Note: the PDK is modified. The flow below ran on IHP SG13G2 with a modified .lib file, in which the cells' delays, pin capacitances and power were randomly rescaled. The results are therefore not those of the original IHP SG13G2. The other PDK files (.lef, .gds, wire RC) are unchanged.

### config.mk
export PLATFORM = ihp-sg13g2
export DESIGN_NAME = axi_stream_strip_header
export DESIGN_NICKNAME = d
export VERILOG_FILES = /design/src/rtl/axi_stream_strip_header.sv
export SDC_FILE = /design/constraint.sdc
export NUM_CORES = 1
export LEC_CHECK = 0
export BUFFER_PORTS_ARGS = -buffer_cell sg13g2_buf_4
export CAP_MARGIN = 40
export CORE_MARGIN = 20
export CORE_UTILIZATION = 45
export CTS_BUF_LIST = sg13g2_buf_2 sg13g2_buf_4 sg13g2_buf_8
export DETAILED_ROUTE_END_ITERATION = 16
export LIB_FILES = /design/modified/sg13g2_stdcell_typ_1p20V_25C.lib
export PLACE_DENSITY = 0.78
export SYNTH_ARGS = -nofsm -noshare
export SYNTH_HDL_FRONTEND = slang
export SYNTH_SLANG_ARGS = --single-unit
export TNS_END_PERCENT = 100
### constraint.sdc
create_clock -name clk -period 3.1 [get_ports clk]
set_clock_uncertainty 0.05 [all_clocks]
set_input_delay 0.62 -clock clk [delete_from_list [all_inputs] [get_ports clk]]
set_output_delay 0.62 -clock clk [all_outputs]
set_load 0.02 [all_outputs]
### src/rtl/axi_stream_strip_header.sv
// Strips a per-packet header (0..W bytes) from the front of an AXI-Stream packet,
// reports it on a side strobe and realigns the remaining payload to MSB-first beats.
module axi_stream_strip_header #(
   parameter int unsigned DATA_WIDTH = 32,
   parameter int unsigned KEEP_WIDTH = DATA_WIDTH / 8
) (
   input  logic                           clk,
   input  logic                           rst,
   input  logic [DATA_WIDTH-1:0]          data_in,
   input  logic [KEEP_WIDTH-1:0]          keep_in,
   input  logic                           last_in,
   input  logic                           valid_in,
   output logic                           ready_in,
   input  logic [$clog2(KEEP_WIDTH):0]    hdr_len,
   output logic [DATA_WIDTH-1:0]          hdr_data,
   output logic [KEEP_WIDTH-1:0]          hdr_keep,
   output logic                           hdr_valid,
   output logic [DATA_WIDTH-1:0]          data_out,
   output logic [KEEP_WIDTH-1:0]          keep_out,
   output logic                           last_out,
   output logic                           valid_out,
   input  logic                           ready_out
);

   localparam int unsigned W  = KEEP_WIDTH;
   localparam int unsigned DW = DATA_WIDTH;
   localparam int unsigned CW = $clog2(KEEP_WIDTH) + 1;
   localparam int unsigned TW = CW + 1;

   typedef enum logic [1:0] {ST_HDR, ST_BODY, ST_FLUSH} state_t;

   // Byte-enable mask with the top cnt bytes set (first cnt bytes in stream order)
   function automatic logic [W-1:0] top_ones(input logic [CW-1:0] cnt);
      top_ones = ~({W{1'b1}} >> cnt);
   endfunction

   function automatic logic [DW-1:0] expand(input logic [W-1:0] k);
      expand = '0;
      for (int i = 0; i < int'(W); i++) expand[i*8 +: 8] = {8{k[i]}};
   endfunction

   function automatic logic [CW-1:0] popcnt(input logic [W-1:0] k);
      popcnt = '0;
      for (int i = 0; i < int'(W); i++) popcnt = popcnt + CW'(k[i]);
   endfunction

   state_t          state, state_nxt;
   logic [DW-1:0]   res_data, res_data_nxt;
   logic [CW-1:0]   res_cnt, res_cnt_nxt;
   logic [DW-1:0]   data_out_nxt, hdr_data_nxt;
   logic [W-1:0]    keep_out_nxt, hdr_keep_nxt;
   logic            last_out_nxt, valid_out_nxt, hdr_valid_nxt;

   logic            accept;
   logic [CW-1:0]   n_in, s_in;
   logic [DW-1:0]   data_m, first_rest;
   logic [2*DW-1:0] joined;
   logic [TW-1:0]   total;
   logic [W-1:0]    hdr_mask;

   assign ready_in = rst & (~valid_out | ready_out) & (state != ST_FLUSH);
   assign accept   = valid_in & ready_in;

   // Beat decode: byte count, masked data, clamped header length
   assign n_in       = popcnt(keep_in);
   assign data_m     = data_in & expand(keep_in);
   assign s_in       = (hdr_len > CW'(W)) ? CW'(W) : hdr_len;
   assign hdr_mask   = keep_in & top_ones(s_in);
   assign first_rest = data_m << {s_in, 3'b000};

   // Residual bytes followed by the new beat's bytes, MSB-first across 2W bytes
   assign joined = {res_data, {DW{1'b0}}} | ({data_m, {DW{1'b0}}} >> {res_cnt, 3'b000});
   assign total  = TW'(res_cnt) + TW'(n_in);

   always_ff @(posedge clk or negedge rst) begin
      if (!rst) begin
         state     <= ST_HDR;
         res_data  <= '0;
         res_cnt   <= '0;
         data_out  <= '0;
         keep_out  <= '0;
         last_out  <= 1'b0;
         valid_out <= 1'b0;
         hdr_data  <= '0;
         hdr_keep  <= '0;
         hdr_valid <= 1'b0;
      end else begin
         state     <= state_nxt;
         res_data  <= res_data_nxt;
         res_cnt   <= res_cnt_nxt;
         data_out  <= data_out_nxt;
         keep_out  <= keep_out_nxt;
         last_out  <= last_out_nxt;
         valid_out <= valid_out_nxt;
         hdr_data  <= hdr_data_nxt;
         hdr_keep  <= hdr_keep_nxt;
         hdr_valid <= hdr_valid_nxt;
      end
   end

   always_comb begin
      state_nxt     = state;
      res_data_nxt  = res_data;
      res_cnt_nxt   = res_cnt;
      data_out_nxt  = data_out;
      keep_out_nxt  = keep_out;
      last_out_nxt  = last_out;
      valid_out_nxt = valid_out & ~ready_out;
      hdr_data_nxt  = hdr_data;
      hdr_keep_nxt  = hdr_keep;
      hdr_valid_nxt = 1'b0;

      case (state)
         ST_HDR: begin
            if (accept) begin
               hdr_keep_nxt  = hdr_mask;
               hdr_data_nxt  = data_m & expand(hdr_mask);
               hdr_valid_nxt = (s_in != '0);
               if (last_in) begin
                  // Single-beat packet: only bytes beyond the header are payload
                  if (n_in > s_in) begin
                     data_out_nxt  = first_rest;
                     keep_out_nxt  = top_ones(n_in - s_in);
                     last_out_nxt  = 1'b1;
                     valid_out_nxt = 1'b1;
                  end
               end else begin
                  res_data_nxt = first_rest;
                  res_cnt_nxt  = n_in - s_in;
                  state_nxt    = ST_BODY;
               end
            end
         end

         ST_BODY: begin
            if (accept) begin
               valid_out_nxt = 1'b1;
               data_out_nxt  = joined[2*DW-1 -: DW];
               res_data_nxt  = joined[DW-1:0];
               res_cnt_nxt   = (total > TW'(W)) ? CW'(total - TW'(W)) : '0;
               if (!last_in) begin
                  keep_out_nxt = '1;
                  last_out_nxt = 1'b0;
               end else if (total > TW'(W)) begin
                  keep_out_nxt = '1;
                  last_out_nxt = 1'b0;
                  state_nxt    = ST_FLUSH;
               end else begin
                  keep_out_nxt = top_ones(CW'(total));
                  last_out_nxt = 1'b1;
                  state_nxt    = ST_HDR;
               end
            end
         end

         ST_FLUSH: begin
            if (~valid_out | ready_out) begin
               data_out_nxt  = res_data;
               keep_out_nxt  = top_ones(res_cnt);
               last_out_nxt  = 1'b1;
               valid_out_nxt = 1'b1;
               res_data_nxt  = '0;
               res_cnt_nxt   = '0;
               state_nxt     = ST_HDR;
            end
         end

         default: state_nxt = ST_HDR;
      endcase
   end

endmodule

### ihp-sg13g2_excerpts/config.mk
# From ihp-sg13g2/config.mk (excerpt)
# A value set with ?= is a default, which the design's own settings replace.
export DONT_USE_CELLS += \
sg13g2_lgcp_1 \
sg13g2_sighold \
sg13g2_slgcp_1 \
sg13g2_dfrbp_2
export IO_PLACER_V ?= Metal2
export IO_PLACER_H ?= Metal3
export MIN_ROUTING_LAYER    ?= Metal2
export MAX_ROUTING_LAYER    ?= Metal5
### ihp-sg13g2_excerpts/tech.lef
# From ihp-sg13g2/lef/sg13g2_tech.lef (excerpt)
LAYER Metal2
  TYPE ROUTING ;
  DIRECTION VERTICAL ;
  PITCH 0.48 ;
  WIDTH 0.20 ;
END Metal2
LAYER Metal3
  TYPE ROUTING ;
  DIRECTION HORIZONTAL ;
  PITCH 0.42 ;
  WIDTH 0.20 ;
END Metal3
LAYER Metal4
  TYPE ROUTING ;
  DIRECTION VERTICAL ;
  PITCH 0.48 ;
  WIDTH 0.20 ;
END Metal4
LAYER Metal5
  TYPE ROUTING ;
  DIRECTION HORIZONTAL ;
  PITCH 0.42 ;
  WIDTH 0.20 ;
END Metal5
# From ihp-sg13g2/lef/sg13g2_stdcell.lef (excerpt)
SITE CoreSite
  CLASS CORE ;
  SIZE 0.48 BY 3.78 ;
END CoreSite
### ihp-sg13g2_excerpts/setRC.tcl
# From ihp-sg13g2/setRC.tcl (excerpt)
# kohm/um and pF/um, for estimates until the routed wires are extracted.
set_layer_rc -layer Metal2 -resistance 2.53519E-03 -capacitance 1.69121E-04
set_layer_rc -layer Metal3 -resistance 1.54329E-03 -capacitance 1.82832E-04
set_layer_rc -layer Metal4 -resistance 6.31424E-04 -capacitance 1.66454E-04
set_layer_rc -layer Metal5 -resistance 6.84051E-04 -capacitance 8.57431E-05
set_wire_rc -signal -resistance 2.07259E-03 -capacitance 1.73072E-04
set_wire_rc -clock -resistance 2.48603E-03 -capacitance 1.44812E-04
### ihp-sg13g2_excerpts/modified/cells.lib
/* modified .lib: these are not the original PDK's values */
/* An excerpt, not the whole library; the values are the modified ones that the flow read. It holds,
   for a selection of cell families, the type with the most total area after synthesis (run 1). It
   also covers part of the worst setup path after layout (run 1). Some of that path's arcs have
   their delay table, with only the index points near the path's slews and loads. Of an arc's
   conditions, only those that set its delay on the path are kept. Further tables are examples, with
   their first few index points only. Everything else is left out. */
/* /design/modified/sg13g2_stdcell_typ_1p20V_25C.lib (modified) */
library (sg13g2_stdcell_typ_1p20V_25C) {
  delay_model : table_lookup;
  capacitive_load_unit (1,pf);
  leakage_power_unit : "1pW";
  time_unit : "1ns";
  voltage_unit : "1V";
  nom_voltage : 1.2;
  power_lut_template (POWER_7x7ds1) {
    variable_1 : input_transition_time;
    variable_2 : total_output_net_capacitance;
  }
  lu_table_template (TIMING_DELAY_7x7ds1) {
    variable_1 : input_net_transition;
    variable_2 : total_output_net_capacitance;
  }
  power_lut_template (passive_POWER_7x1ds1) {
    variable_1 : input_transition_time;
  }
  cell (sg13g2_a21oi_1) {
    area : 9.072;
    cell_leakage_power : 186.598;
    pin (Y) {
      direction : "output";
      function : "!((A1*A2)+B1)";
      timing () {
        related_pin : "A2";
        timing_sense : negative_unate;
        timing_type : combinational;
        cell_rise (TIMING_DELAY_7x7ds1) {
          index_1 ("0.0966, 0.174");
          index_2 ("0.001, 0.0234");
          values ( \
            "0.132168, 0.349223", \
            "0.159216, 0.393487" \
          );
        }
        cell_fall (TIMING_DELAY_7x7ds1) {
          index_1 ("0.0966, 0.174, 0.3294");
          index_2 ("0.001, 0.0234");
          values ( \
            "0.115315, 0.279177", \
            "0.145415, 0.330598", \
            "0.18728, 0.415399" \
          );
        }
      }
      timing () {
        related_pin : "B1";
        timing_sense : negative_unate;
        timing_type : combinational;
        when : "(A1 * !A2)";
        cell_fall (TIMING_DELAY_7x7ds1) {
          index_1 ("0.174, 0.3294");
          index_2 ("0.001, 0.0234");
          values ( \
            "0.0884714, 0.24648", \
            "0.112196, 0.328742" \
          );
        }
      }
      internal_power () {
        related_pin : "B1";
        rise_power (POWER_7x7ds1) {
          index_1 ("0.0186, 0.0966");
          index_2 ("0.001, 0.0234");
          values ( \
            "0.0020284, 0.00243311", \
            "0.00197463, 0.00220801" \
          );
        }
      }
    }
    pin (A1) {
      direction : "input";
      capacitance : 0.00316462;
      rise_capacitance : 0.00313522;
      fall_capacitance : 0.00319402;
    }
    pin (A2) {
      direction : "input";
      capacitance : 0.00320196;
      rise_capacitance : 0.00325061;
      fall_capacitance : 0.00315332;
    }
    pin (B1) {
      direction : "input";
      capacitance : 0.0030222;
      rise_capacitance : 0.00309624;
      fall_capacitance : 0.00294818;
    }
  }
  cell (sg13g2_and2_1) {
    area : 9.072;
    cell_leakage_power : 222.928;
    pin (X) {
      direction : "output";
      function : "(A*B)";
      timing () {
        related_pin : "A";
        timing_sense : positive_unate;
        timing_type : combinational;
        cell_rise (TIMING_DELAY_7x7ds1) {
          index_1 ("0.0186, 0.0966");
          index_2 ("0.001, 0.0234");
          values ( \
            "0.0895016, 0.182361", \
            "0.132958, 0.227131" \
          );
        }
      }
    }
    pin (A) {
      direction : "input";
      capacitance : 0.00378841;
      rise_capacitance : 0.00379111;
      fall_capacitance : 0.0037857;
    }
    pin (B) {
      direction : "input";
      capacitance : 0.00377882;
      rise_capacitance : 0.00385835;
      fall_capacitance : 0.00369928;
    }
  }
  cell (sg13g2_buf_1) {
    area : 7.2576;
    cell_leakage_power : 130.174;
    pin (X) {
      direction : "output";
      function : "A";
      timing () {
        related_pin : "A";
        timing_sense : positive_unate;
        timing_type : combinational;
        cell_rise (TIMING_DELAY_7x7ds1) {
          index_1 ("0.0966, 0.174");
          index_2 ("0.001, 0.0234, 0.039, 0.0648");
          values ( \
            "0.163459, 0.293979, 0.379964, 0.521439", \
            "0.204462, 0.336435, 0.422256, 0.56397" \
          );
        }
      }
    }
    pin (A) {
      direction : "input";
      capacitance : 0.002535;
      rise_capacitance : 0.00256786;
      fall_capacitance : 0.00250214;
    }
  }
  cell (sg13g2_dfrbpq_1) {
    area : 48.9888;
    cell_leakage_power : 484.99;
    pin (Q) {
      direction : "output";
      function : "IQ";
      timing () {
        related_pin : "CLK";
        timing_sense : non_unate;
        timing_type : rising_edge;
        cell_rise (TIMING_DELAY_7x7ds1) {
          index_1 ("0.0186, 0.0966");
          index_2 ("0.001, 0.0234, 0.039");
          values ( \
            "0.193827, 0.274729, 0.328441", \
            "0.240415, 0.32203, 0.375886" \
          );
        }
      }
    }
    pin (CLK) {
      direction : "input";
      capacitance : 0.00351749;
      rise_capacitance : 0.00377107;
      fall_capacitance : 0.00322165;
      internal_power () {
        rise_power (passive_POWER_7x1ds1) {
          index_1 ("0.0186, 0.0966");
          values ( \
            "0.0170121, 0.0164172" \
          );
        }
      }
    }
    pin (D) {
      direction : "input";
      capacitance : 0.00180292;
      rise_capacitance : 0.0017901;
      fall_capacitance : 0.00181574;
    }
    pin (RESET_B) {
      direction : "input";
      capacitance : 0.00646006;
      rise_capacitance : 0.00647267;
      fall_capacitance : 0.00644954;
    }
    ff (IQ,IQN) {
      clear : "RESET_B'";
      clocked_on : "CLK";
      next_state : "D";
    }
  }
  cell (sg13g2_inv_1) {
    area : 5.4432;
    cell_leakage_power : 57.3329;
    pin (Y) {
      direction : "output";
      function : "!(A)";
      timing () {
        related_pin : "A";
        timing_sense : negative_unate;
        timing_type : combinational;
        cell_rise (TIMING_DELAY_7x7ds1) {
          index_1 ("0.0186, 0.0966");
          index_2 ("0.001, 0.0234, 0.039");
          values ( \
            "0.0252946, 0.104423, 0.157609", \
            "0.0489951, 0.156676, 0.211981" \
          );
        }
      }
    }
    pin (A) {
      direction : "input";
      capacitance : 0.00309685;
      rise_capacitance : 0.00315274;
      fall_capacitance : 0.00304097;
    }
  }
  cell (sg13g2_mux2_1) {
    area : 18.144;
    cell_leakage_power : 216.778;
    pin (X) {
      direction : "output";
      function : "(!S*A0)+(S*A1)";
      timing () {
        related_pin : "A0";
        timing_sense : positive_unate;
        timing_type : combinational;
        cell_rise (TIMING_DELAY_7x7ds1) {
          index_1 ("0.0186, 0.0966, 0.174");
          index_2 ("0.001, 0.0234, 0.039");
          values ( \
            "0.0847611, 0.160528, 0.208152", \
            "0.122863, 0.198986, 0.246714", \
            "0.14879, 0.225872, 0.273753" \
          );
        }
      }
    }
    pin (A0) {
      direction : "input";
      capacitance : 0.00361472;
      rise_capacitance : 0.00366991;
      fall_capacitance : 0.0035595;
    }
    pin (A1) {
      direction : "input";
      capacitance : 0.00374999;
      rise_capacitance : 0.00380497;
      fall_capacitance : 0.00369502;
    }
    pin (S) {
      direction : "input";
      capacitance : 0.0065654;
      rise_capacitance : 0.00662557;
      fall_capacitance : 0.00650524;
    }
  }
  cell (sg13g2_nand2_1) {
    area : 7.2576;
    cell_leakage_power : 89.3702;
    pin (Y) {
      direction : "output";
      function : "!(A*B)";
      timing () {
        related_pin : "A";
        timing_sense : negative_unate;
        timing_type : combinational;
        cell_rise (TIMING_DELAY_7x7ds1) {
          index_1 ("0.0186, 0.0966, 0.174");
          index_2 ("0.001, 0.0234, 0.039");
          values ( \
            "0.0279431, 0.106838, 0.160018", \
            "0.0537579, 0.159301, 0.214378", \
            "0.0666405, 0.200869, 0.262524" \
          );
        }
      }
    }
    pin (A) {
      direction : "input";
      capacitance : 0.00300137;
      rise_capacitance : 0.00304475;
      fall_capacitance : 0.00295799;
    }
    pin (B) {
      direction : "input";
      capacitance : 0.00309724;
      rise_capacitance : 0.00321987;
      fall_capacitance : 0.00297461;
    }
  }
  cell (sg13g2_nor2_1) {
    area : 7.2576;
    cell_leakage_power : 75.4604;
    pin (Y) {
      direction : "output";
      function : "!(A+B)";
      timing () {
        related_pin : "A";
        timing_sense : negative_unate;
        timing_type : combinational;
        cell_rise (TIMING_DELAY_7x7ds1) {
          index_1 ("0.0186, 0.0966, 0.174");
          index_2 ("0.001, 0.0234, 0.039");
          values ( \
            "0.0511764, 0.210959, 0.320489", \
            "0.0800449, 0.248929, 0.358828", \
            "0.095731, 0.282059, 0.39336" \
          );
        }
      }
    }
    pin (A) {
      direction : "input";
      capacitance : 0.00352719;
      rise_capacitance : 0.00349413;
      fall_capacitance : 0.00356025;
    }
    pin (B) {
      direction : "input";
      capacitance : 0.00338611;
      rise_capacitance : 0.00347161;
      fall_capacitance : 0.00330059;
    }
  }
  cell (sg13g2_o21ai_1) {
    area : 9.072;
    cell_leakage_power : 130.439;
    pin (Y) {
      direction : "output";
      function : "!((A1+A2)*B1)";
      timing () {
        related_pin : "A2";
        timing_sense : negative_unate;
        timing_type : combinational;
        cell_rise (TIMING_DELAY_7x7ds1) {
          index_1 ("0.0186, 0.0966, 0.174, 0.3294");
          index_2 ("0.001, 0.0234");
          values ( \
            "0.112289, 0.415419", \
            "0.168763, 0.483825", \
            "0.208401, 0.550646", \
            "0.265586, 0.674865" \
          );
        }
      }
      internal_power () {
        related_pin : "B1";
        rise_power (POWER_7x7ds1) {
          index_1 ("0.0186, 0.0966, 0.174");
          index_2 ("0.001, 0.0234");
          values ( \
            "0.00236481, 0.00308194", \
            "0.00215065, 0.00275236", \
            "0.0023577, 0.00255036" \
          );
        }
      }
    }
    pin (A1) {
      direction : "input";
      capacitance : 0.00475389;
      rise_capacitance : 0.00488449;
      fall_capacitance : 0.00462328;
    }
    pin (A2) {
      direction : "input";
      capacitance : 0.00471025;
      rise_capacitance : 0.00497383;
      fall_capacitance : 0.00444666;
    }
    pin (B1) {
      direction : "input";
      capacitance : 0.00452558;
      rise_capacitance : 0.00465246;
      fall_capacitance : 0.00439869;
    }
  }
  cell (sg13g2_or2_1) {
    area : 9.072;
    cell_leakage_power : 127.533;
    pin (X) {
      direction : "output";
      function : "(A+B)";
      timing () {
        related_pin : "A";
        timing_sense : positive_unate;
        timing_type : combinational;
        cell_rise (TIMING_DELAY_7x7ds1) {
          index_1 ("0.0186, 0.0966");
          index_2 ("0.001, 0.0234");
          values ( \
            "0.060876, 0.132128", \
            "0.101013, 0.17283" \
          );
        }
      }
    }
    pin (A) {
      direction : "input";
      capacitance : 0.00251812;
      rise_capacitance : 0.00250849;
      fall_capacitance : 0.00252775;
    }
    pin (B) {
      direction : "input";
      capacitance : 0.00234306;
      rise_capacitance : 0.00239594;
      fall_capacitance : 0.00229018;
    }
  }
  cell (sg13g2_xnor2_1) {
    area : 14.5152;
    cell_leakage_power : 212.296;
    pin (Y) {
      direction : "output";
      function : "!(A^B)";
      timing () {
        related_pin : "A";
        timing_sense : non_unate;
        timing_type : combinational;
        cell_rise (TIMING_DELAY_7x7ds1) {
          index_1 ("0.0186, 0.0966");
          index_2 ("0.001, 0.0234, 0.039");
          values ( \
            "0.0582038, 0.199464, 0.295691", \
            "0.0876734, 0.233884, 0.330501" \
          );
        }
      }
    }
    pin (A) {
      direction : "input";
      capacitance : 0.00652128;
      rise_capacitance : 0.00655978;
      fall_capacitance : 0.00648278;
    }
    pin (B) {
      direction : "input";
      capacitance : 0.00590244;
      rise_capacitance : 0.00592715;
      fall_capacitance : 0.00587773;
    }
  }
}
# results with the modified .lib
# Cells and area after synthesis (run 1), for the excerpt's cell types
[synth_cells_by_type]
columns = ["cell_type", "n", "total_area_um2"]
rows = [
  ["dfrbpq_1", 112, 5486.7],
  ["o21ai_1", 114, 1034.2],
  ["a21oi_1", 103, 934.4],
  ["nand2_1", 102, 740.3],
  ["nor2_1", 85, 616.9],
  ["mux2_1", 33, 598.8],
  ["buf_1", 57, 413.7],
  ["and2_1", 42, 381.0],
  ["inv_1", 43, 234.1],
  ["xnor2_1", 5, 72.6],
  ["or2_1", 7, 63.5],
  ["other types (21)", 213, 2737.9],
  ["total", 916, 13314.0],
]

# Worst setup path after layout (run 1), arc by arc
# Extracted parasitics: loads include the wires, and delays are computed at the effective capacitance, not at the whole load.
[layout_launch]
path_type = "reg-to-reg"
launch_clock_arrival_ns = 0.5587
[layout_arcs]
columns = ["cell_type", "arc", "edges", "wire_delay_in_ns", "input_transition_ns", "load_cap_pF", "cell_delay_ns"]
rows = [
  ["dfrbpq_1", "CLK -> Q", "rise -> rise", 0.0000, 0.0784, 0.0378, 0.3599],
  ["buf_2", "A -> X", "rise -> rise", 0.0007, 0.1964, 0.0513, 0.3982],
  ["buf_2", "A -> X", "rise -> rise", 0.0011, 0.2214, 0.0368, 0.3665],
  ["buf_2", "A -> X", "rise -> rise", 0.0005, 0.1724, 0.0314, 0.3257],
  ["buf_1", "A -> X", "rise -> rise", 0.0004, 0.1502, 0.0332, 0.3771],
  ["a21oi_1", "B1 -> Y", "rise -> fall", 0.0001, 0.2782, 0.0056, 0.1449],
  ["o21ai_1", "A2 -> Y", "fall -> rise", 0.0000, 0.1284, 0.0059, 0.2557],
  ["a21oi_1", "A2 -> Y", "rise -> fall", 0.0001, 0.2311, 0.0088, 0.2308],
  ["a21oi_1", "A2 -> Y", "fall -> rise", 0.0001, 0.1455, 0.0027, 0.1665],
]
[layout_capture]
t_arrival_ns = 3.1872
required_ns = 3.4444
setup_slack_ns = 0.2572

# results with the modified .lib
==> flow_summary.rst, run 1 <==
.. list-table::
   :header-rows: 1

   * - Metric
     - Value
   * - Number of ports placed on the die boundary
     - 120
   * - Detailed router's first-iteration violation count
     - 484
   * - Count of cells resized by post-cts repair
     - 0
   * - CTS max path bufs
     - 2
   * - Most common cell in the synthesized netlist
     - sg13g2_o21ai_1
   * - Drt first pass iters
     - 5
   * - Number of sinks driven by the clock tree
     - roughly 110
   * - TritonCTS Buffers
     - 17
   * - Wire length on Metal4
     - between 1.5 and 2 mm
   * - DR DRC count
     - 0
   * - Number of hold-repair buffers added at the cts stage
     - 0
   * - Starting utilization of the core area
     - 0.466
   * - Number of max-fanout violations in the final report
     - 1
   * - Share of cells above drive strength 1
     - 0.161
   * - Hold path start
     - data_in[14]
   * - Die W
     - 212 µm
   * - Final period util
     - 0.917
   * - Number of vias in the routed layout
     - 7,497
   * - Switching power
     - 1.85 mW
   * - Layout Nets
     - 1,172
   * - RSZ-0062 raised after global routing
     - no
   * - Wire length on Metal3
     - around 17 mm
   * - Cell area after technology mapping
     - 13,300 µm²
   * - Fraction of power consumed by the clock network
     - 0.107
   * - Number of global-route vias before repair
     - 7,514
   * - Violated checks
     - fanout limit
   * - Total power density per cell area
     - 445 nW/µm²
   * - Mean post-synth cell area
     - 14.5 µm²
   * - Buffer type at the clock tree root
     - sg13g2_buf_8
   * - Yosys top cell area share
     - 0.412
   * - Status
     - finished, violations left
   * - R2r startpoint
     - res_cnt[1]$_DFFE_PN0P_
   * - Setup crit end kind
     - flop
   * - Number of maximum-capacitance violations
     - 0
   * - Wire length per cell after detailed routing
     - 29.6 µm
   * - Total nets after synthesis
     - between 900 and 1k
   * - TritonCTS clock tree
     - done
   * - Number of nets with antenna violations after routing
     - 0
   * - Sequential-to-total area share from yosys stat
     - 0.412
   * - Hold WC Path Type
     - in -> reg
   * - Slack of the critical path
     - 0.257 ns
   * - Synth top area cells
     - sg13g2_dfrbpq_1 41%, sg13g2_o21ai_1 7.8%, sg13g2_a21oi_1 7.0%, sg13g2_nand2_1 5.6%, sg13g2_nor2_1 4.6%
   * - Required @ worst endpoint
     - around 3.4 ns
   * - Maximum operating frequency
     - about 350 MHz
   * - Total power consumption of the routed design
     - 7.11 mW
   * - Leak
     - 1270 nW
   * - Routed length on Metal2
     - 14.8 mm
   * - Final antenna diode count
     - 0
   * - Worst hold stages
     - 3
   * - Total global routing track utilization
     - 0.0992
   * - Data arrival at the endpoint of the critical path
     - 3.19 ns
   * - Placement Cell Area
     - 15,600 µm²
   * - Worst-Skew Late Latency
     - between 0.5 and 0.6 ns
   * - Vertical die dimension
     - around 210 µm
   * - Hold Violations, Final
     - 0
   * - Net switching fraction of the power
     - 0.260
   * - Ys Warns
     - 1
   * - H-tree lvl count
     - 4
   * - Std-Cell Rows
     - 44
   * - Maximum fanout along the worst path
     - 8
   * - Post-DR vias/cell
     - 6.66
   * - Sink of the worst hold path
     - hdr_data[14]$_DFFE_PN0P_
   * - Synthesized instance count
     - 916
   * - Int Pwr
     - between 5 and 6 mW
   * - Core Box Area
     - 28,600 µm²
   * - Number of buffer cells added on primary ports
     - ~120
   * - Tap Cells
     - 0
   * - Critical R2R Capture
     - res_data[27]$_DFFE_PN0P_
   * - Wire length of the first global-routing pass
     - 51.0 mm
   * - Worst-case register-to-register setup slack
     - 0.26 ns
   * - Worst slew margin relative to its limit
     - 0.732
   * - Sequential power share
     - 0.588
   * - Antenna violations before repair
     - 0
   * - Non-Filler Instances
     - roughly 1.1k
   * - Area enclosed by the die boundary
     - 45,000 µm²
   * - Final count of pins violating max slew
     - 0
   * - Number of buffers inserted to repair setup after CTS
     - 0
   * - Worst vdd rail ir drop
     - 0.00572 V
   * - Number of cells on the worst reg-to-reg path
     - 8
   * - Launching instance or port of the critical path
     - res_cnt[1]$_DFFE_PN0P_
   * - Commonest cells in the netlist
     - 114 x sg13g2_o21ai_1, 112 x sg13g2_dfrbpq_1, 103 x sg13g2_a21oi_1, 102 x sg13g2_nand2_1, 85 x sg13g2_nor2_1
   * - Distinct cells, synth
     - 32
   * - Total half-perimeter wirelength after legalization and detailed placement
     - 27.3 mm
   * - Combinational share of power
     - 0.305
   * - Total routed wirelength
     - 33.4 mm
   * - Post-Place Cells
     - 1,108
   * - Global route overflow
     - 0
   * - Synth Register Bits
     - 112
   * - Final std cell area, no fill
     - around 16,000 µm²
   * - Area delta synth->final
     - 20.1%
   * - Transition at the pin with the smallest max-transition slack
     - 0.671 ns
   * - Placer congestion estimate
     - about 0.57
   * - Post-synthesis cell type with the largest combined area
     - sg13g2_dfrbpq_1
   * - Endpoints failing setup
     - 0
   * - Main flop type after synthesis
     - sg13g2_dfrbpq_1
   * - Worst slack after detailed placement
     - -0.465 ns
   * - Clock-pin slew of the registers on the worst-case setup and hold paths
     - 0.09 ns
   * - Maximum number of pins on one net before global-route repair
     - 17
   * - Startpoint types
     - flop
   * - CP Class
     - reg -> reg
   * - Clock period minus worst slack
     - 2.84 ns
## cells in the final DEF, fill, tap and decap left out, types with 11 or more instances in the layout
master | netlist | layout
sg13g2_nor2b_1 | 12 | 12
sg13g2_a221oi_1 | 38 | 38
sg13g2_a21o_1 | 17 | 17
sg13g2_buf_8 | 8 | 29
sg13g2_nor3_1 | 12 | 12
sg13g2_dfrbpq_1 | 112 | 112
sg13g2_nand2_1 | 102 | 102
sg13g2_buf_1 | 57 | 128
sg13g2_o21ai_1 | 114 | 114
sg13g2_buf_4 | 4 | 119
sg13g2_nand3_1 | 13 | 13
sg13g2_a22oi_1 | 49 | 49
sg13g2_mux2_1 | 33 | 33
sg13g2_and2_1 | 42 | 42
sg13g2_nand2b_1 | 11 | 11
sg13g2_buf_2 | 23 | 27
sg13g2_nor2_1 | 85 | 85
sg13g2_inv_1 | 43 | 43
sg13g2_a21oi_1 | 103 | 103
## registers in the layout, summed over array words and instances, names as in the netlist
name and flops:
hdr_keep 4, valid_out 1, res_data 32, res_cnt 3, hdr_valid 1, last_out 1
data_out 32, hdr_data 32, keep_out 4, state 2
## layout make-up
| type | count | area (µm²) |
|---|---|---|
| multi-input cells | 666 | 6630 |
| flip-flops and latches | 112 | 5490 |
| inverters | 44 | 241 |
| clock buffers | 17 | 401 |
| fillers | 1600 | 12600 |
| repair buffers | 287 | 3230 |
## per-stage QoR
step | hold slack (ns) | util | setup TNS, ns
after floorplan | 0.317 | - | 0
after global placement | 0.334 | 0.545 | -10.26
after detailed placement | 0.334 | 0.545 | -13.49
after CTS | 0.298 | 0.559 | 0
after global routing | 0.296 | 0.559 | 0
final | 0.323 | 0.559 | 0
## routing by layer
| layer | vias up | part of all wire | global-route usage |
|---|---|---|---|
| Metal5 | - | 0 | 0 |
| Metal4 | 0 | 0.056 | 0.00188 |
| Metal3 | 281 | 0.50 | 0.177 |
| Metal2 | 3513 | 0.44 | 0.223 |
| Metal1 | 3703 | - | - |
## worst max path at each step
stage | slack (ns) | endpoint | depth (start not counted)
after floorplan | 0.32 | data_out[25]$_DFFE_PN0P_ | 8
after global placement | -0.39 | data_out[0]$_DFFE_PN0P_ | 12
after detailed placement | -0.46 | data_out[18]$_DFFE_PN0P_ | 12
after CTS | 0.11 | data_out[6]$_DFFE_PN0P_ | 12
after global routing | 0.07 | res_data[30]$_DFFE_PN0P_ | 8
final | 0.26 | res_data[27]$_DFFE_PN0P_ | 8
## critical path, stage by stage, from the launching register on
cell and delay (ns):
sg13g2_dfrbpq_1 0.36, sg13g2_buf_2 0.40, sg13g2_buf_2 0.37, sg13g2_buf_2 0.33
sg13g2_buf_1 0.38, sg13g2_a21oi_1 0.14, sg13g2_o21ai_1 0.26, sg13g2_a21oi_1 0.23
sg13g2_a21oi_1 0.17
## power groups by stage
stage | clock, mW | sequential (mW) | combinational (mW)
CTS | 0.779 | 4.19 | 2.15
detailed placement | 0 | 4.26 | 2.15
global placement | 0 | 4.26 | 2.11
global route | 0.830 | 4.22 | 2.34
finish | 0.765 | 4.18 | 2.17
floorplan | 0 | 4.35 | 1.20
## kinds of logic (layout without fill, tap and decap cells)
logic type / after synthesis / count (layout) / share of synthesized area
multiplexers: 39 / 39 / 0.0621
XOR/XNOR: 9 / 9 / 0.00981
AND/OR/NAND/NOR: 297 / 297 / 0.180
flip-flops: 112 / 112 / 0.412
buffers and inverters: 138 / 348 / 0.0902
AO/OA/AOI/OAI: 321 / 321 / 0.245
No activity file was read; power rests on OpenSTA's default activity.
==> inputs of run 2 (changes only) <==
==> constraint.sdc (replaced) <==
create_clock -name clk -period 2.7 [get_ports clk]
set_clock_uncertainty 0.05 [all_clocks]
set_input_delay 0.54 -clock clk [delete_from_list [all_inputs] [get_ports clk]]
set_output_delay 0.54 -clock clk [all_outputs]
set_load 0.02 [all_outputs]
# results with the modified .lib
==> flow_summary.rst, run 2 (synthesis gave the netlist of run 1 again) <==
.. list-table::
   :header-rows: 1

   * - Metric
     - Value
   * - Leading cell type in the layout, fill and taps excluded
     - sg13g2_buf_1
   * - Number of sinks driven by the clock tree
     - approximately 110
   * - TritonCTS clock tree
     - done
   * - Final antenna diode count
     - 0
   * - Total global routing track utilization
     - 0.104
   * - Setup crit end kind
     - flop
   * - Final count of pins violating max slew
     - 0
   * - R2r startpoint
     - state[0]$_DFFE_PN0P_
   * - Number of max-fanout violations in the final report
     - 1
   * - Leak
     - 1210 nW
   * - Std-Cell Rows
     - 44
   * - RSZ-0062 raised after global routing
     - no
   * - Total routed wirelength
     - around 35 mm
   * - Tap Cells
     - 0
   * - Data arrival at the endpoint of the critical path
     - 2.94 ns
   * - Number of nets with antenna violations after routing
     - 0
   * - Number of ports placed on the die boundary
     - 120
   * - Number of buffer cells added on primary ports
     - 119
   * - Largest registers ranked by flip-flop count
     - data_out x32, hdr_data x32, res_data x32
   * - Final period util
     - 0.954
   * - Clock-pin slew of the registers on the worst-case setup and hold paths
     - 0.10 ns
   * - Drt first pass iters
     - 4
   * - Slack of the critical path
     - 0.125 ns
   * - Worst-case register-to-register setup slack
     - 0.13 ns
   * - Termination of the worst setup path
     - keep_out[0]$_DFFE_PN0P_
   * - Die W
     - 212 µm
   * - Startpoint types
     - flop
   * - Share of cells above drive strength 1
     - 0.168
   * - Hold Violations, Final
     - 0
   * - Core Box Area
     - around 29,000 µm²
   * - Number of global-route vias before repair
     - 7,809
   * - Status
     - finished, violations left
   * - Maximum operating frequency
     - 388 MHz
   * - Worst vdd rail ir drop
     - 0.00500 V
   * - Launching instance or port of the critical path
     - state[0]$_DFFE_PN0P_
   * - Transition at the pin with the smallest max-transition slack
     - 0.662 ns
   * - Worst slack after detailed placement
     - -0.435 ns
   * - Violated checks
     - fanout limit
   * - Detailed router's first-iteration violation count
     - 574
   * - Maximum fanout along the worst path
     - 6
   * - Area delta synth->final
     - 26.1%
   * - DR DRC count
     - 0
   * - Required @ worst endpoint
     - between 3 and 4 ns
   * - Maximum number of pins on one net before global-route repair
     - 17
   * - Post-Place Cells
     - 1,189
   * - Post-DR vias/cell
     - 6.54
   * - Hold WC Path Type
     - in -> reg
   * - CP Class
     - reg -> reg
   * - Starting utilization of the core area
     - 0.466
   * - Wire length of the first global-routing pass
     - 53.3 mm
   * - Number of cells on the worst reg-to-reg path
     - 9
   * - Worst slew margin relative to its limit
     - 0.736
   * - Most frequent cells in the layout
     - 192 x sg13g2_buf_1, 120 x sg13g2_buf_4, 114 x sg13g2_o21ai_1, 112 x sg13g2_dfrbpq_1, 103 x sg13g2_a21oi_1
   * - CTS max path bufs
     - 2
   * - Placer congestion estimate
     - 0.576
   * - Buffer type at the clock tree root
     - sg13g2_buf_8
   * - Global route overflow
     - 0
   * - Clock period minus worst slack
     - 2.57 ns
   * - Vertical die dimension
     - 212 µm
   * - TritonCTS Buffers
     - 17
   * - Number of maximum-capacitance violations
     - 0
   * - H-tree lvl count
     - 4
   * - Total power density per cell area
     - ~500 nW/µm²
   * - Antenna violations before repair
     - 0
   * - Worst-Skew Late Latency
     - 0.57 ns
   * - Number of hold-repair buffers added at the cts stage
     - 0
   * - Total power consumption of the routed design
     - 8.31 mW
   * - Wire length per cell after detailed routing
     - between 20 and 30 µm
   * - Area enclosed by the die boundary
     - 45,000 µm²
   * - Layout Nets
     - roughly 1.3k
   * - Endpoints failing setup
     - 0
   * - Total half-perimeter wirelength after legalization and detailed placement
     - 28.5 mm
   * - Non-Filler Instances
     - 1,207
   * - Critical R2R Capture
     - keep_out[0]$_DFFE_PN0P_
   * - Number of vias in the routed layout
     - around 8k
-- run 2: cell types whose count changed in the layout (fill, tap and decap cells not counted), moves of 2 or more --
cell,previous run,this run
sg13g2_buf_2,27,32
sg13g2_buf_8,29,40
sg13g2_nor2_1,85,83
sg13g2_nor2_2,1,3
sg13g2_buf_1,128,192
-- run 2: worst max-delay path, stage by stage (launching register included) --
cell and delay, ns:
sg13g2_dfrbpq_1 0.35, sg13g2_buf_2 0.28, sg13g2_nor2b_1 0.37, sg13g2_buf_1 0.37, sg13g2_a22oi_1 0.15, sg13g2_inv_1 0.08
sg13g2_a221oi_1 0.08, sg13g2_o21ai_1 0.25, sg13g2_buf_1 0.30, sg13g2_mux2_1 0.13
-- run 2: power breakdown --
| group | internal, mW | switching, mW |
|---|---|---|
| combinational | 1.13 | 1.48 |
| sequential | 4.56 | 0.242 |
| clock | 0.425 | 0.463 |
-- run 2: area by class of cell --
cell class                 instances  area, µm²
fill                            1550      11800
sequential                       112       5490
multi-input combinational        666       6650
inverter                          44        241
timing repair buffer             368       4010
clock buffer                      17        401
-- run 2: how the worst min path moves through the flow --
| stage | start | to | slack [ns] | cells after the start |
|---|---|---|---|---|
| 6_report | data_in[13] | hdr_data[13]$_DFFE_PN0P_ | 0.25 | 3 |
| 5_1_grt | data_in[16] | hdr_data[16]$_DFFE_PN0P_ | 0.22 | 3 |
| 4_1_cts | data_in[13] | hdr_data[13]$_DFFE_PN0P_ | 0.22 | 3 |
| 3_5_place_dp | res_data[10]$_DFFE_PN0P_ | res_data[10]$_DFFE_PN0P_ | 0.33 | 1 |
| 3_3_place_gp | res_data[13]$_DFFE_PN0P_ | res_data[13]$_DFFE_PN0P_ | 0.33 | 1 |
| 2_1_floorplan | res_data[10]$_DFFE_PN0P_ | res_data[10]$_DFFE_PN0P_ | 0.32 | 1 |
-- run 2: metal layers --
metal	global-route usage	vias up	wire, µm
Metal3	0.182	351	17200
Metal5	0.00201	-	331
Metal1	-	3876	-
Metal4	0.00237	24	2120
Metal2	0.234	3643	15300
-- run 2: what timing repair did --
| action | 4_1_cts | 5_1_grt |
|---|---|---|
| setup buffers | 0 | 1 |
| pin swaps | 0 | 2 |
| setup endpoints to repair | 8 | 38 |
| resized for setup | 2 | 11 |
-- run 2: per-stage QoR --
stage               instance area, µm²  hold WS [ns]  TNS, ns   util
finish                           16800         0.250        0  0.588
global route                     16800         0.219        0  0.588
CTS                              16700         0.223        0  0.586
detailed placement               16300         0.335   -17.63  0.571
global placement                 16300         0.331   -13.54  0.571
floorplan                        13300         0.317        0      -
==> inputs of run 3 (changes only) <==
--- a/config.mk
+++ b/config.mk
@@ -5,8 +5,10 @@
 export SDC_FILE = /design/constraint.sdc
 export NUM_CORES = 1
 export LEC_CHECK = 0
+export ABC_CLOCK_PERIOD_IN_PS = 2700
 export BUFFER_PORTS_ARGS = -buffer_cell sg13g2_buf_4
-export CAP_MARGIN = 40
+export CAP_MARGIN = 5
+export CORE_ASPECT_RATIO = 1.75
 export CORE_MARGIN = 20
 export CORE_UTILIZATION = 45
 export CTS_BUF_LIST = sg13g2_buf_2 sg13g2_buf_4 sg13g2_buf_8
# results with the modified .lib
==> flow_summary.rst, run 3 (synthesis gave the netlist of run 1 again) <==
.. list-table::
   :header-rows: 1

   * - Metric
     - Value
   * - Routed length on Metal2
     - 17.6 mm
   * - Total negative slack
     - 0 ns
   * - Maximum operating frequency
     - 380 MHz
   * - RSZ-0062 raised after global routing
     - yes
   * - Number of maximum-capacitance violations
     - 0
   * - Non-Filler Instances
     - approximately 1.2k
   * - Leak
     - roughly 1200 nW
   * - Core Box Area
     - 28,900 µm²
   * - Endpoints failing setup
     - 0
   * - Post-DR vias/cell
     - 6.74
   * - Post-Place Cells
     - 1,196
   * - Area enclosed by the die boundary
     - 45,500 µm²
   * - Worst slew margin relative to its limit
     - 0.763
   * - Wire length per cell after detailed routing
     - 30.0 µm
   * - TritonCTS clock tree
     - done
   * - Number of vias in the routed layout
     - 8,177
   * - Total global routing track utilization
     - 0.109
   * - Number of nets with antenna violations after routing
     - 0
   * - Number of ports placed on the die boundary
     - 120
   * - Total power density per cell area
     - 489 nW/µm²
   * - Final cell utilization of the core
     - 0.593
   * - Wire length on Metal4
     - 4.24 mm
   * - Final count of pins violating max slew
     - 0
   * - Total routed wirelength
     - 36.4 mm
   * - Global route overflow
     - 0
   * - Drt first pass iters
     - 4
   * - Vertical die dimension
     - 268 µm
   * - Worst vdd rail ir drop
     - ~0.012 V
   * - Placement Cell Area
     - approximately 17,000 µm²
   * - Wire length of the first global-routing pass
     - about 56 mm
   * - Number of sinks driven by the clock tree
     - 112
   * - Final period util
     - 0.975
   * - Tap Cells
     - 0
   * - Share of cells above drive strength 1
     - 0.190
   * - Worst-Skew Late Latency
     - 0.55 ns
   * - Number of max-fanout violations in the final report
     - 1
   * - Placer congestion estimate
     - 0.574
   * - Setup crit end kind
     - flop
   * - Clock period minus worst slack
     - 2.63 ns
   * - CP Class
     - in -> reg
   * - Number of global-route vias before repair
     - 7,835
   * - Clock-pin slew of the registers on the worst-case setup and hold paths
     - approximately 0.08 ns
   * - Final antenna diode count
     - 0
   * - Leading cell type in the layout, fill and taps excluded
     - sg13g2_buf_1
   * - Area delta synth->final
     - 28.6%
   * - Most frequent cells in the layout
     - 174 x sg13g2_buf_1, 123 x sg13g2_buf_4, 114 x sg13g2_o21ai_1, 111 x sg13g2_dfrbpq_1
   * - Antenna violations before repair
     - 0
   * - Total half-perimeter wirelength after legalization and detailed placement
     - slightly above 30 mm
   * - CTS max path bufs
     - 2
   * - Buffer type at the clock tree root
     - sg13g2_buf_8
   * - Required @ worst endpoint
     - just under 3 ns
   * - H-tree lvl count
     - 4
   * - Detailed router's first-iteration violation count
     - 654
   * - Layout Nets
     - 1,260
   * - Final std cell area, no fill
     - 17,100 µm²
   * - Transition at the pin with the smallest max-transition slack
     - slightly below 0.6 ns
   * - Data arrival at the endpoint of the critical path
     - around 2.9 ns
   * - Hold WC Path Type
     - in -> reg
   * - Largest registers ranked by flip-flop count
     - data_out x32, hdr_data x32, res_data x32
   * - Die W
     - about 170 µm
   * - TritonCTS Buffers
     - 17
   * - Startpoint types
     - input pin
   * - Wire length on Metal3
     - 14.5 mm
   * - Std-Cell Rows
     - 59
   * - Maximum fanout along the worst path
     - 8
   * - Number of buffer cells added on primary ports
     - 119
   * - Hold Violations, Final
     - 0
   * - Starting utilization of the core area
     - 0.461
   * - DR DRC count
     - 0
   * - Maximum number of pins on one net before global-route repair
     - 17
   * - Violated checks
     - fanout limit
   * - Status
     - finished, violations left
[run 3: cell count changes in the layout (fill, tap and decap cells not counted), moves of 2 or more]
cell | before | now
sg13g2_a21oi_2 | 0 | 2
sg13g2_buf_4 | 120 | 123
sg13g2_buf_2 | 32 | 38
sg13g2_a21oi_1 | 103 | 101
sg13g2_buf_8 | 40 | 57
sg13g2_buf_1 | 192 | 174
[run 3: final timing paths]
path | start | end | slack (ns) | cells after the start
hold reg to reg | data_out[13]$_DFFE_PN0P_ | data_out[13]$_DFFE_PN0P_ | 0.36 | 1
setup reg to reg | res_cnt[1]$_DFFE_PN0P_ | data_out[12]$_DFFE_PN0P_ | 0.13 | 9
hold / removal | data_in[11] | hdr_data[11]$_DFFE_PN0P_ | 0.26 | 3
min in group asynchronous | rst | hdr_data[3]$_DFFE_PN0P_ | 0.57 | 2
max in group asynchronous | rst | data_out[1]$_DFFE_PN0P_ | 0.45 | 5
setup / recovery | keep_in[3] | data_out[23]$_DFFE_PN0P_ | 0.07 | 11
[run 3: what timing repair did]
| item | 4_1_cts | 5_1_grt |
|---|---|---|
| pin swaps | 2 | 6 |
| gates resized for setup | 5 | 23 |
| setup endpoints to repair | 13 | 51 |
| hold buffers | 0 | 0 |
| setup buffers | 0 | 2 |
[run 3: per-stage QoR]
step           hold WS (ns)  power [mW]  setup WS, ns
4_1_cts               0.215        8.35        0.0229
2_1_floorplan         0.317        6.38       0.00339
5_1_grt               0.204        8.70       -0.0138
3_5_place_dp          0.335        7.52        -0.497
3_3_place_gp          0.331        7.46        -0.381
6_report              0.256        8.38        0.0676
[run 3: critical path: stages]
cell	delay [ns]
sg13g2_buf_4	0.19
sg13g2_buf_2	0.23
sg13g2_nand2_1	0.08
sg13g2_o21ai_1	0.10
sg13g2_a21oi_1	0.16
sg13g2_a221oi_1	0.31
sg13g2_o21ai_1	0.31
sg13g2_buf_8	0.32
sg13g2_buf_8	0.22
sg13g2_buf_1	0.19
sg13g2_o21ai_1	0.25
[run 3: power breakdown]
part	switching [mW]	total, mW	internal (mW)
clock network	0.456	0.881	0.424
logic	1.51	2.70	1.19
registers	0.226	4.79	4.57
total	2.19	8.38	6.18
[run 3: area by class of cell]
cell class	count	area (µm²)
Fill cell	1573	11800
Sequential cell	112	5490
Clock buffer	17	401
Timing Repair Buffer	375	4340
Inverter	44	241
Multi-Input combinational cell	666	6660
[run 3: metal layers]
metal,GRT usage,vias up,share of wire
Metal5,0,-,0.00074
Metal4,0.0172,6,0.12
Metal3,0.151,501,0.40
Metal2,0.282,3777,0.48
Metal1,-,3893,-
